[src/rtl/irq_pkg.sv]
// Shared constants and FSM state type for the interrupt pending latch.
package irq_pkg;
  localparam int N     = 8;
  localparam int IDX_W = 3;

  typedef enum logic [1:0] {
    IDLE    = 2'd0,
    WAIT    = 2'd1,
    REQ     = 2'd2,
    SERVICE = 2'd3
  } irq_state_t;
endpackage

[src/rtl/irq_edge_det.sv]
// Request capture front end: rising-edge detect or level pass-through per line.
module irq_edge_det #(
  parameter int N    = 8,
  parameter bit EDGE = 1'b1
) (
  input  logic         clk,
  input  logic         rst,
  input  logic [N-1:0] irq_in,
  output logic [N-1:0] set_vec
);

  generate
    if (EDGE) begin : g_edge
      logic [N-1:0] prev;

      // History resets to ones so lines already high at reset release do not fire.
      always_ff @(posedge clk or negedge rst) begin
        if (!rst) prev <= '1;
        else      prev <= irq_in;
      end

      assign set_vec = irq_in & ~prev;
    end else begin : g_level
      assign set_vec = irq_in;
    end
  endgenerate

endmodule

[src/rtl/irq_pending_latch.sv]
// Sticky pending/mask stage and CPU request/ack/EOI handshake ahead of the priority encoder.
module irq_pending_latch
  import irq_pkg::*;
#(
  parameter int N     = irq_pkg::N,
  parameter int IDX_W = $clog2(N),
  parameter bit EDGE  = 1'b1
) (
  input  logic             clk,
  input  logic             rst,
  input  logic [N-1:0]     irq_in,
  input  logic [N-1:0]     irq_mask,
  output logic [N-1:0]     pend_vec,
  output logic             irq_valid,
  input  logic             irq_ack,
  input  logic [IDX_W-1:0] ack_idx,
  input  logic             eoi,
  output logic             busy,
  output logic [IDX_W-1:0] isr_idx
);

  irq_state_t   state, state_nxt;
  logic [N-1:0] pending;
  logic [N-1:0] set_vec;
  logic [N-1:0] clr_vec;
  logic         ack_ok;

  irq_edge_det #(.N(N), .EDGE(EDGE)) u_edge_det (
    .clk     (clk),
    .rst     (rst),
    .irq_in  (irq_in),
    .set_vec (set_vec)
  );

  // An ack only counts if the index it names is actually offered right now.
  assign ack_ok = (state == REQ) && irq_ack && pend_vec[ack_idx];

  always_comb begin
    clr_vec          = '0;
    clr_vec[ack_idx] = ack_ok;
  end

  // Set is OR-ed after the clear so a simultaneous set wins.
  always_ff @(posedge clk or negedge rst) begin
    if (!rst) begin
      pending  <= '0;
      pend_vec <= '0;
      isr_idx  <= '0;
    end else begin
      pending  <= (pending & ~clr_vec) | set_vec;
      pend_vec <= pending & ~irq_mask;
      if (ack_ok) isr_idx <= ack_idx;
    end
  end

  always_ff @(posedge clk or negedge rst) begin
    if (!rst) state <= IDLE;
    else      state <= state_nxt;
  end

  always_comb begin
    state_nxt = state;
    case (state)
      IDLE:    if (|pend_vec) state_nxt = WAIT;
      WAIT:    state_nxt = (|pend_vec) ? REQ : IDLE;
      REQ: begin
        if (ack_ok)          state_nxt = SERVICE;
        else if (~|pend_vec) state_nxt = IDLE;
      end
      SERVICE: if (eoi) state_nxt = IDLE;
      default: state_nxt = IDLE;
    endcase
  end

  always_comb begin
    irq_valid = 1'b0;
    busy      = 1'b0;
    case (state)
      REQ:     irq_valid = 1'b1;
      SERVICE: busy      = 1'b1;
      default: ;
    endcase
  end

endmodule
[config.mk]
export PLATFORM = asap7
export DESIGN_NAME = irq_pending_latch
export DESIGN_NICKNAME = d
export VERILOG_FILES = /design/src/rtl/irq_pkg.sv /design/src/rtl/irq_edge_det.sv /design/src/rtl/irq_pending_latch.sv
export SDC_FILE = /design/constraint.sdc
export NUM_CORES = 1
export LEC_CHECK = 0
export BUFFER_PORTS_ARGS = -buffer_cell BUFx2_ASAP7_75t_R
export CORE_MARGIN = 1.2
export CORE_UTILIZATION = 30
export CORNER = WC
export CTS_BUF_LIST = BUFx8_ASAP7_75t_R
export DETAILED_ROUTE_END_ITERATION = 10
export PLACE_DENSITY = 0.48
export SLEW_MARGIN = 20
export SYNTH_ARGS = -nofsm -noshare
export SYNTH_HDL_FRONTEND = slang
export SYNTH_SLANG_ARGS = --single-unit
[constraint.sdc]
# times in ps, capacitances in fF
create_clock -name clk -period 538 [get_ports clk]
set_input_delay 53.8 -clock clk [delete_from_list [all_inputs] [get_ports clk]]
set_output_delay 53.8 -clock clk [all_outputs]
set_load 2 [all_outputs]
-- After elaboration in Yosys (flattened, before gate mapping)
Cells that the tools add are included.
- flip-flop bits (word level): 29
- bits in latches: 0
- memory bits (writable): 0
- memory bits (read-only): 0
- bits of input ports: 23
- output and inout port bits: 13
- word-level logic and storage cells: 39
- memories: 0
- add/sub/neg operators: 0
- multipliers: 0
- divide/modulo/power cells: 0
- magnitude comparators: 2
- eq/ne operators: 6
- shift-type cells: 0
- mux-type cells: 12
- bitwise gates (word level): 8
- reductions and logical operators: 6
- operators with widths (cell ; number):
    $and 8x8->8 ; 4
    $not 8->8 ; 3
    $mux 2 ; 5
    $or 8x8->8 ; 1
    $pmux 2 s4 ; 1
    $reduce_or 8->1 ; 1
    $eq 2x2->1 const B ; 2
    $lt 3x4->1 const B ; 1
    $mux 1 ; 4
    $ne 2x2->1 const B ; 2
    $bmux 1 s3 ; 1
    $demux 1 s3 ; 1
    $ge 3x1->1 const B ; 1
    $logic_and 1x1->1 ; 3
    $ne 3x3->1 const B ; 1
    $reduce_and 3->1 ; 1
    $eq 2x1->1 const B ; 1
    $logic_not 2->1 ; 1

-- Depth between registers and ports, before layout
Gate-level depths: netlist of run 1.
- depth in word-level cells: 8
- gate-level depth with buffers: 6
- mapped depth without buffers: 5

-- Cells and area by module
From an unflattened synthesis of run 1, not the netlist that was laid out.
- cells, all modules: 123
- area total of the unflattened synthesis: 19.829 sq um
- by module, submodules not included (module ; times used ; cells each ; area each (sq um) ; sequential area each (sq um)):
    irq_pending_latch ; 1 ; 106 ; 15.586 ; 7.961
    irq_edge_det ; 1 ; 17 ; 4.243 ; 3.033

-- Worst setup path before layout of run 1
No wires, ideal clock.
- kind: reg2reg
- from: register state[1]
- to: register isr_idx[1]
- library setup time: 34.1 ps
- arrival time: 311.4 ps
- required time: 503.9 ps
- slack: 192.4 ps
- stages on the path, launching flop included: 7
- buffers on the path: 1
- period minus slack after synthesis: 345.6 ps
- path through: DFFASRHQNx1 -> INVx1 -> AND2x2 -> NAND2x1 -> AOI21x1 -> BUFx6f -> OA21x2
- word-level cells in the longest chain between the ends: 3
- RTL lines (element ; line ; text):
    from (decl) ; irq_pending_latch.sv:22 ; irq_state_t state, state_nxt;
    from (signal assigned) ; irq_pending_latch.sv:58 ; else state <= state_nxt;
    $eq 2x2->1 ; irq_pending_latch.sv:36 ; assign ack_ok = (state == REQ) && irq_ack && pend_vec[ack_idx];
    $logic_and 1x1->1 (2 in a row) ; irq_pending_latch.sv:36 ;
    to (signal assigned) ; irq_pending_latch.sv:52 ; if (ack_ok) isr_idx <= ack_idx;
    to (decl) ; irq_pending_latch.sv:19 ; output logic [IDX_W-1:0] isr_idx
Every way passes these cells.
A chain may end at the register's enable or synchronous reset.

-- Worst setup path after layout of run 1
- from: register state[1]
- to: register state[0]
- word-level cells in the longest chain between the ends: 5
- elaborated cells on any way between the ends: 12
- those cells by class: 6 x eq/ne; 2 x mux; 4 x reduce/logical
- RTL lines (element ; line):
    $eq 2x2->1 ; irq_pending_latch.sv:36, irq_pending_latch.sv:63
    $logic_and 1x1->1 (2 in a row) ; irq_pending_latch.sv:36
    $mux 2 or $ne 3x3->1 (tied branches) ; -
    $pmux 2 s4 or $reduce_and 3->1 (tied branches) ; -
Parallel ways exist; a longest one is shown, timed or not.

==> metrics.cfg, run 1 <==
[status]
status = finished, final reports clean

[finish]
final_cells = 253
n_antenna_cell = 0
area_delta_synth_final_pct = 39.2
fin_nets = 219
drive_gt1_share_pct = 36.5

[setup_path]
cp-endpoint = state[0]
endpoint_kind = flop
r2r-start = state[1]
critPathRequiredTime_ps = 575
crit_arrival_ps = 443
critical_path.startpoint = state[1]
path_cells = INVx1 > AND2x2 > NAND2x1 > AOI21x1 > OA21x2
cp_slowest_cell = DFFASRHQNx1
timing.rr.end = state[0]
crit_path_start_kind = flop
r2r_slack_ps = 131
reg2reg_depth = 5
max_stage_delay_ps = 111
worstPathMaxFanout = 12
crit_type = flop to flop

[power_and_ir_drop]
total_power_mw = 0.149
vdd_ir_drop_max_v = 0.00114
power.leakage_nw = 219
power.density_nw_per_um2 = 5630

[run]
drv_cap = 0

[synth]
syn-cell-area_um2 = 19.0
yosysMostFrequentCell = DFFASRHQNx1
yosysTopAreaCellShare_pct = 58.0
synth_common_cells = DFFASRHQNx1, INVx1, NOR2x1
yosys_most_used_dff = DFFASRHQNx1
netlist_instances = 113
yosysUniqueCellTypes = 19
synth_area_leaders = DFFASRHQNx1, NOR2x1, AOI22x1
ys_ff_latch = 29
avgSynthCellArea_um2 = 0.168
ys_warn_count = 1
synth_top_area_cell = DFFASRHQNx1
async_flop_share_pct = 100
ys_seq_area_share_pct = 58.0

[route]
vias = 1306
firstDrtPassIters = 3
drc_errors = 0
ant_nets = 0
post_drt_via_cell_ratio = 5.16
drt_first_iter_violations = 24
routed_wl_um = 372
wl_per_cell_um = 1.47

[grt]
grt_pass1_wl_um = 629
track_usage_pct = 4.65
grt_start_max_net_pins = 30
grt_overflow_total = 0
grt_pass1_vias = 1348

[placement]
dp_hpwl_um = 294
preCtsSetupSlack_ps = 123
io_buffers = 35
place_inst = 230
gp_congestion = 0.519

[sta]
max_slew_margin_pct = 30.0
setup_viol = 0
tightest_slew_ps = 224
slew_violations = 0
clock.fmax_mhz = 2460
finalCriticalPeriod_ps = 407
rsz0062_at_grt = no
clock_skew_ps = 2.68
timing_hold_violations_final = 0
fin_ws_ps = 131
setup_tns_ps = 0
finalCritPeriodShare_pct = 75.6

[cts]
path_clk_slew_ps = 21
ctsHtreeMaxLevel = 2
numCtsBuffers = 5
cts_root_buffer = BUFx8
postCtsSetupBuffers = 0
cts_tree = built
cts_num_sinks = 29
cts_buffer_depth = 2
clk_latency_ps = 66

[die]
rows = 28
die_area_um2 = 107
initial_core_util_pct = 31.8
core_area_um2 = 59.6
die_h_um = 10.3
die_w_um = 10.3
boundaryPins = 36

[hold_path]
worstHoldPathType = input pin to flop

## metal layers
layer / vias up / GRT usage, % / routed length, um
M7: - / 0 / 0
M6: 0 / 0 / 0
M5: 0 / 2.26 / 21
M4: 21 / 2.18 / 29
M3: 55 / 8.31 / 166
M2: 722 / 10.2 / 154
M1: 508 / - / -
## kinds of logic (layout without fill, tap and decap cells)
| group | after synthesis | after routing | synth area share [%] |
|---|---|---|---|
| buf+inv | 18 | 74 | 5.23 |
| flops | 29 | 29 | 58.0 |
| simple gates | 40 | 40 | 19.1 |
| compound gates | 25 | 25 | 17.5 |
| other cells | 1 | 29 | 0.231 |
## critical path, delay by kind of cell, from the launching register on
family	cells	cell delay, ps
and+or+nand+nor	2	66
DFF	1	111
buffers and inverters	1	35
AOI/OAI and AO/OA	2	165
## flip-flops by register name (all words and copies together) (netlist names)
signal and flops:
pending 8, u_edge_det.g_edge.prev 8, pend_vec 8, state 2, isr_idx 3
## repair_timing
item / 4_1_cts / 5_1_grt
hold endpoints to repair: 15 / 0
setup endpoints to repair: 0 / 0
gates resized for setup: 0 / 0
hold buffers: 15 / 0
## cells in the final DEF, fill, tap and decap left out
cell type,Yosys,final
AND2x2,3,3
AND3x1,8,8
AO211x2,3,3
AO21x1,4,4
AO21x2,1,1
AOI21x1,3,3
AOI22x1,8,8
BUFx2,0,50
BUFx8,0,6
DFFASRHQNx1,29,29
INVx1,16,16
INVx3,0,1
INVx4,0,1
NAND2x1,11,11
NAND3x1,1,1
NOR2x1,14,14
OA211x2,2,2
OA21x2,4,4
OR2x2,1,1
OR4x1,1,1
OR5x1,1,1
TIEHIx1,1,29
## layout make-up
cell class                 instances  area [um2]
clock buffer                       6        1.05
clock inverter                     2       0.160
fill                             328        33.2
inverter                          16       0.700
multi-input combinational         65        6.93
sequential                        29        11.0
tap                               56        1.63
tie                               29        1.27
timing repair buffer              50        3.65
## power by group
| group | internal [mW] | total (mW) | switching [mW] |
|---|---|---|---|
| Sequential | 0.0532 | 0.0583 | 0.00506 |
| Clock | 0.0308 | 0.0502 | 0.0194 |
| Combinational | 0.0198 | 0.0400 | 0.0201 |
## stage by stage
stage	instance area, um2	utilization [%]	hold WS, ps
floorplan	20.2	-	11.0
global placement	24.1	40.4	63.6
detailed placement	24.1	40.4	63.9
CTS	26.4	44.3	0.917
global route	26.4	44.3	0.0906
finish	26.4	44.3	1.65
## worst min-delay path by stage
stage / from / to / slack, ps / cells after the start
finish: irq_mask[1] / pend_vec[1] / 2 / 2
global route: irq_mask[1] / pend_vec[1] / 0.09 / 2
CTS: irq_mask[1] / pend_vec[1] / 0.9 / 2
detailed placement: irq_in[7] / u_edge_det.g_edge.prev[7] / 64 / 1
global placement: irq_in[3] / u_edge_det.g_edge.prev[3] / 64 / 1
floorplan: rst / u_edge_det.g_edge.prev[0] / 11 / 0
No activity file was read; power rests on OpenSTA's default activity.
==> run 2: changes to the inputs <==
--- a/config.mk
+++ b/config.mk
@@ -11,7 +11,7 @@
 export CORNER = WC
 export CTS_BUF_LIST = BUFx8_ASAP7_75t_R
 export DETAILED_ROUTE_END_ITERATION = 10
-export PLACE_DENSITY = 0.48
+export PLACE_DENSITY = 0.5
 export SLEW_MARGIN = 20
 export SYNTH_ARGS = -nofsm -noshare
 export SYNTH_HDL_FRONTEND = slang
==> constraint.sdc (replaced) <==
# times in ps, capacitances in fF
create_clock -name clk -period 330 [get_ports clk]
set_input_delay 33 -clock clk [delete_from_list [all_inputs] [get_ports clk]]
set_output_delay 33 -clock clk [all_outputs]
set_load 2 [all_outputs]
==> metrics.cfg, run 2 (synthesized netlist as in run 1, its figures left out) <==
[status]
violations = setup timing
status = finished, violations left

[setup_path]
worstPathMaxFanout = 3
critPathRequiredTime_ps = 389
crit_path_start_kind = flop
crit_type = flop to flop
max_stage_delay_ps = 96
endpoint_kind = flop
cp_slowest_cell = DFFASRHQNx1
crit_arrival_ps = 389
path_cells = INVx2 > OR4x1 > OR5x1 > AO21x1 > AO21x2

[sta]
timing_hold_violations_final = 0
clock_skew_ps = 2.59
max_slew_margin_pct = 40.5
fin_ws_ps = -0.496
finalCritPeriodShare_pct = 100
slew_violations = 0
rsz0062_at_grt = yes
setup_tns_ps = -0.496
setup_viol = 1
clock.fmax_mhz = 3030
finalCriticalPeriod_ps = 330
hold_ws_ps = 1.59
tightest_slew_ps = 190

[die]
die_area_um2 = 107
initial_core_util_pct = 31.8
die_h_um = 10.3
rows = 28
core_area_um2 = 59.6
boundaryPins = 36
die_w_um = 10.3

[finish]
drive_gt1_share_pct = 46.0
top_regs = pend_vec x8, pending x8, u_edge_det.g_edge.prev x8
final_common_cell = BUFx2
fin_nets = 249
area_delta_synth_final_pct = 52.5
fillCellCount = 337
n_antenna_cell = 0
final_cell_mix = BUFx2, DFFASRHQNx1, TIEHIx1, INVx1, NOR2x1
final_cells = 282
multiInputGateArea_um2 = 7.04
seqCellArea_um2 = 11.0
final_cell_area_um2 = 28.9

[route]
wl_per_cell_um = 1.41
drt_first_iter_violations = 25
routed_wl_um = 399
drc_errors = 0
firstDrtPassIters = 4
post_drt_via_cell_ratio = 5.10
vias = 1438
ant_nets = 0

[power_and_ir_drop]
seqPwrFrac_pct = 37.0
intPower_mw = 0.177
total_power_mw = 0.250
pwr-share-comb_pct = 32.3
p_sw_mw = 0.0728
power.leakage_nw = 264
pwr-share-clk_pct = 30.7
swShare_pct = 29.1
power.density_nw_per_um2 = 8640
vdd_ir_drop_max_v = 0.00199

[cts]
cts_root_buffer = BUFx8
ctsHtreeMaxLevel = 2
clk_latency_ps = 65
cts_tree = built
numCtsBuffers = 5
cts_num_sinks = 29
cts_buffer_depth = 2
postCtsSetupBuffers = 0
path_clk_slew_ps = 20

[grt]
grt_pass1_vias = 1471
grt_overflow_total = 0
track_usage_pct = 4.90
grt_start_max_net_pins = 26
grt_pass1_wl_um = 669

[placement]
gp_congestion = 0.515
place_inst = 248
dpl-instance-area_um2 = 25.8
dp_hpwl_um = 309
io_buffers = 35

[hold_path]
worstHoldPathType = input pin to async pin

[run]
drv_cap = 0

-- run 2: cell count changes in the layout (fill, tap and decap cells not counted), sizes merged --
cell  delta
BUF     +30
INV      -1
-- run 2: per-layer routing --
metal / up-vias / GRT usage, % / routed length [um]
M3: 75 / 9.48 / 189
M6: 0 / 0 / 0
M7: - / 0 / 0
M1: 567 / - / -
M4: 23 / 2.22 / 32
M5: 0 / 1.91 / 17
M2: 773 / 10.4 / 160
-- run 2: power groups by stage --
stage	sequential (mW)	clock, mW	combinational (mW)
2_1_floorplan	0.0960	0	0.0469
3_3_place_gp	0.0939	0	0.0757
3_5_place_dp	0.0939	0	0.0766
4_1_cts	0.0925	0.0777	0.0815
5_1_grt	0.0930	0.0814	0.0857
6_report	0.0924	0.0766	0.0807
-- run 2: per-stage QoR --
stage	util, %	setup slack [ps]
floorplan	-	-0.0379
detailed placement	43.2	-2.86
global route	48.5	-6.90
global placement	43.2	-0.418
finish	48.5	-0.496
CTS	48.5	-1.08
-- run 2: path summary, 6_finish.rpt --
kind,start,endpoint,slack [ps],cells past startpoint
worst max-delay path,pend_vec[1],state[1],-0.5,5
max in group asynchronous,rst,isr_idx[1],220,2
worst max register to register,pend_vec[1],state[1],-0.5,5
worst min register to register,pending[2],pend_vec[2],83,1
min in group clk,irq_mask[3],pend_vec[3],2,3
worst min-delay path,rst,pend_vec[5],2,1
-- run 2: cell type report --
type	count	share of cell area (%)
clock buffer	6	3.63
clock inverter	1	0.151
inverter	16	2.57
multi-input combinational	65	24.4
sequential	29	38.0
tap	56	5.65
tie	29	4.39
timing repair buffer	80	21.2
-- run 2: critical path: cells and delay by family (launching register included) --
family,cells,cell delay (ps)
flops,1,96
buf+inv,1,18
simple gates,2,136
compound gates,2,74
-- run 2: timing repair --
| item | 4_1_cts | 5_1_grt |
|---|---|---|
| gates cloned | 0 | 0 |
| pin swaps | 1 | 2 |
| hold endpoints to repair | 16 | 0 |
| setup endpoints to repair | 9 | 13 |
| hold buffers | 27 | 0 |
| resized for setup | 1 | 0 |
==> run 3: changes to the inputs <==
--- a/config.mk
+++ b/config.mk
@@ -15,4 +15,6 @@
 export SLEW_MARGIN = 20
 export SYNTH_ARGS = -nofsm -noshare
 export SYNTH_HDL_FRONTEND = slang
+export SYNTH_HIERARCHICAL = 1
+export SYNTH_MINIMUM_KEEP_SIZE = 0
 export SYNTH_SLANG_ARGS = --single-unit
==> metrics.cfg, run 3 <==
[cts]
ctsHtreeMaxLevel = 2
numCtsBuffers = 5
cts_buffer_depth = 2
clk_latency_ps = 65
path_clk_slew_ps = 20
cts_num_sinks = 29
cts_root_buffer = BUFx8
cts_tree = built

[route]
firstDrtPassIters = 4
wl_m2_um = 167
ant_nets = 0
wl_m4_um = 30
drc_errors = 0
route.m3.wl_um = 186
routed_wl_um = 400
post_drt_via_cell_ratio = 4.99
wl_per_cell_um = 1.36
vias = 1466
drt_first_iter_violations = 40
routed.top_layer = M5

[setup_path]
crit_family = simple AND/OR/NAND/NOR gates
critPathRequiredTime_ps = 388
critical_path.startpoint = pend_vec[1]
worstPathMaxFanout = 3
r2r-start = pend_vec[1]
path_common_cell = AO21x1
crit_arrival_ps = 391
max_stage_delay_ps = 91
crit_type = flop to flop
cp_slowest_cell = DFFASRHQNx1
cp_num_buf_inv = 1
reg2reg_depth = 5
path_cells = INVx1 > OR4x1 > OR5x1 > AO21x1 > AO21x1
r2r_slack_ps = -3
endpoint_kind = flop
timing.rr.end = state[1]
crit_path_start_kind = flop

[power_and_ir_drop]
power.density_nw_per_um2 = 8260
seqPwrFrac_pct = 37.5
pwr-share-comb_pct = 31.4
power.leakage_nw = 280
intPower_mw = 0.172
p_sw_mw = 0.0727
pwr-share-clk_pct = 31.1
swShare_pct = 29.7
vdd_ir_drop_max_v = 0.00187

[sta]
slew_violations = 0
tightest_slew_ps = 182
clock.fmax_mhz = 3000
setup_viol = 1
max_slew_margin_pct = 43.1
fin_ws_ps = -2.87
finalCritPeriodShare_pct = 101
timing_hold_violations_final = 3
hold_ws_ps = -2.00
setup_tns_ps = -2.87
clock_skew_ps = 2.70
finalCriticalPeriod_ps = 333
rsz0062_at_grt = yes

[synth]
synth_top_area_cell = DFFASRHQNx1
ys_warn_count = 33
synth_common_cells = DFFASRHQNx1, INVx1, NOR2x1
synth_area_leaders = DFFASRHQNx1, AND2x4, NOR2x1
yosys_most_used_dff = DFFASRHQNx1
yosysUniqueCellTypes = 22
netlist_instances = 123
yosysMostFrequentCell = DFFASRHQNx1
avgSynthCellArea_um2 = 0.161
ys_seq_area_share_pct = 55.4
yosysTopAreaCellShare_pct = 55.4
syn-cell-area_um2 = 19.8
ys_ff_latch = 29
async_flop_share_pct = 100

[finish]
n_antenna_cell = 0
top_regs = pend_vec x8, pending x8, u_edge_det/g_edge.prev x8
area_delta_synth_final_pct = 49.6
final_common_cell = BUFx2
final_cell_mix = BUFx2, DFFASRHQNx1, TIEHIx1, INVx1, NOR2x1
postLayoutCoreUtil_pct = 47.1
drive_gt1_share_pct = 49.6
fin_nets = 259
fillCellCount = 344

[grt]
track_usage_pct = 4.76
grt_pass1_wl_um = 672
grt_start_max_net_pins = 24
grt_pass1_vias = 1484
grt_overflow_total = 0

[hold_path]
worstHoldPathType = input pin to async pin

[status]
status = finished, violations left
violations = hold timing, setup timing

[die]
die_w_um = 10.5
rows = 29
die_area_um2 = 111
core_area_um2 = 63.0
die_h_um = 10.5
boundaryPins = 36
initial_core_util_pct = 31.5

[placement]
gp_congestion = 0.531
io_buffers = 35
preCtsSetupSlack_ps = -2.47
dp_hpwl_um = 308

[run]
drv_cap = 0

-- run 3: changes by cell type after synthesis, sizes merged, moves of 2 or more --
cell / previous run / this run
INV: 16 / 23
OA21: 4 / 0
BUF: 2 / 4
AOI22: 8 / 0
AND3: 8 / 1
AO211: 3 / 0
OR4: 1 / 5
OA22: 0 / 8
OR3: 0 / 4
AND2: 3 / 13
NAND2: 11 / 4
AOI211: 0 / 3
-- run 3: repair_timing --
action	4_1_cts	5_1_grt
hold buffers	27	0
resized for setup	1	1
endpoints found under the hold margin	16	0
pin swaps	1	0
setup buffers	4	0
setup endpoints to repair	6	2
gates cloned	1	0
-- run 3: logic make-up (layout without fill, tap and decap cells) --
logic type | after synthesis | after routing | synth area share, %
compound gates | 23 | 24 | 14.9
other cells | 2 | 29 | 0.441
simple gates | 42 | 42 | 21.7
buf+inv | 27 | 112 | 7.50
flops | 29 | 29 | 55.4
-- run 3: worst reg2reg max path, stage by stage (launching register included) --
cell and delay (ps):
DFFASRHQNx1 91, INVx1 22, OR4x1 58, OR5x1 85, AO21x1 38, AO21x1 30
-- run 3: worst max-delay path by stage --
| stage | endpoint | slack [ps] | cells past startpoint |
|---|---|---|---|
| 2_1_floorplan | state[1] | -5 | 5 |
| 3_3_place_gp | state[1] | -1 | 5 |
| 3_5_place_dp | state[1] | -2 | 5 |
| 4_1_cts | state[1] | -3 | 5 |
| 5_1_grt | state[1] | -12 | 5 |
| 6_report | state[1] | -3 | 5 |
-- run 3: area by class of cell --
type / count / area [um2] / area share [%]
Tie cell: 29 / 1.27 / 4.28
Sequential cell: 29 / 11.0 / 37.1
Multi-Input combinational cell: 66 / 7.42 / 25.0
Clock inverter: 1 / 0.0437 / 0.147
Tap cell: 58 / 1.69 / 5.70
Clock buffer: 6 / 1.05 / 3.54
Timing Repair Buffer: 82 / 6.15 / 20.7
Inverter: 23 / 1.05 / 3.54
-- run 3: metal layers --
| layer | GRT usage [%] | vias up |
|---|---|---|
| M5 | 1.55 | 0 |
| M2 | 10.3 | 791 |
| M6 | 0 | 0 |
| M7 | 0 | - |
| M3 | 9.21 | 65 |
| M4 | 2.19 | 17 |
| M1 | - | 593 |
-- run 3: power groups by stage --
stage	Clock, mW	Sequential [mW]	Combinational [mW]
finish	0.0763	0.0919	0.0768
CTS	0.0768	0.0921	0.0775
detailed placement	0	0.0934	0.0716
global route	0.0803	0.0928	0.0821
global placement	0	0.0931	0.0704
floorplan	0	0.0934	0.0471
-- run 3: stage by stage --
step,cell area (um2),power [mW],std cells,hold slack (ps)
2_1_floorplan,21.1,0.141,150,-9.84
3_3_place_gp,26.2,0.164,255,42.8
3_5_place_dp,26.2,0.165,255,43.2
4_1_cts,29.7,0.246,294,3.29
5_1_grt,29.7,0.255,294,1.19
6_report,29.7,0.245,294,-2.00
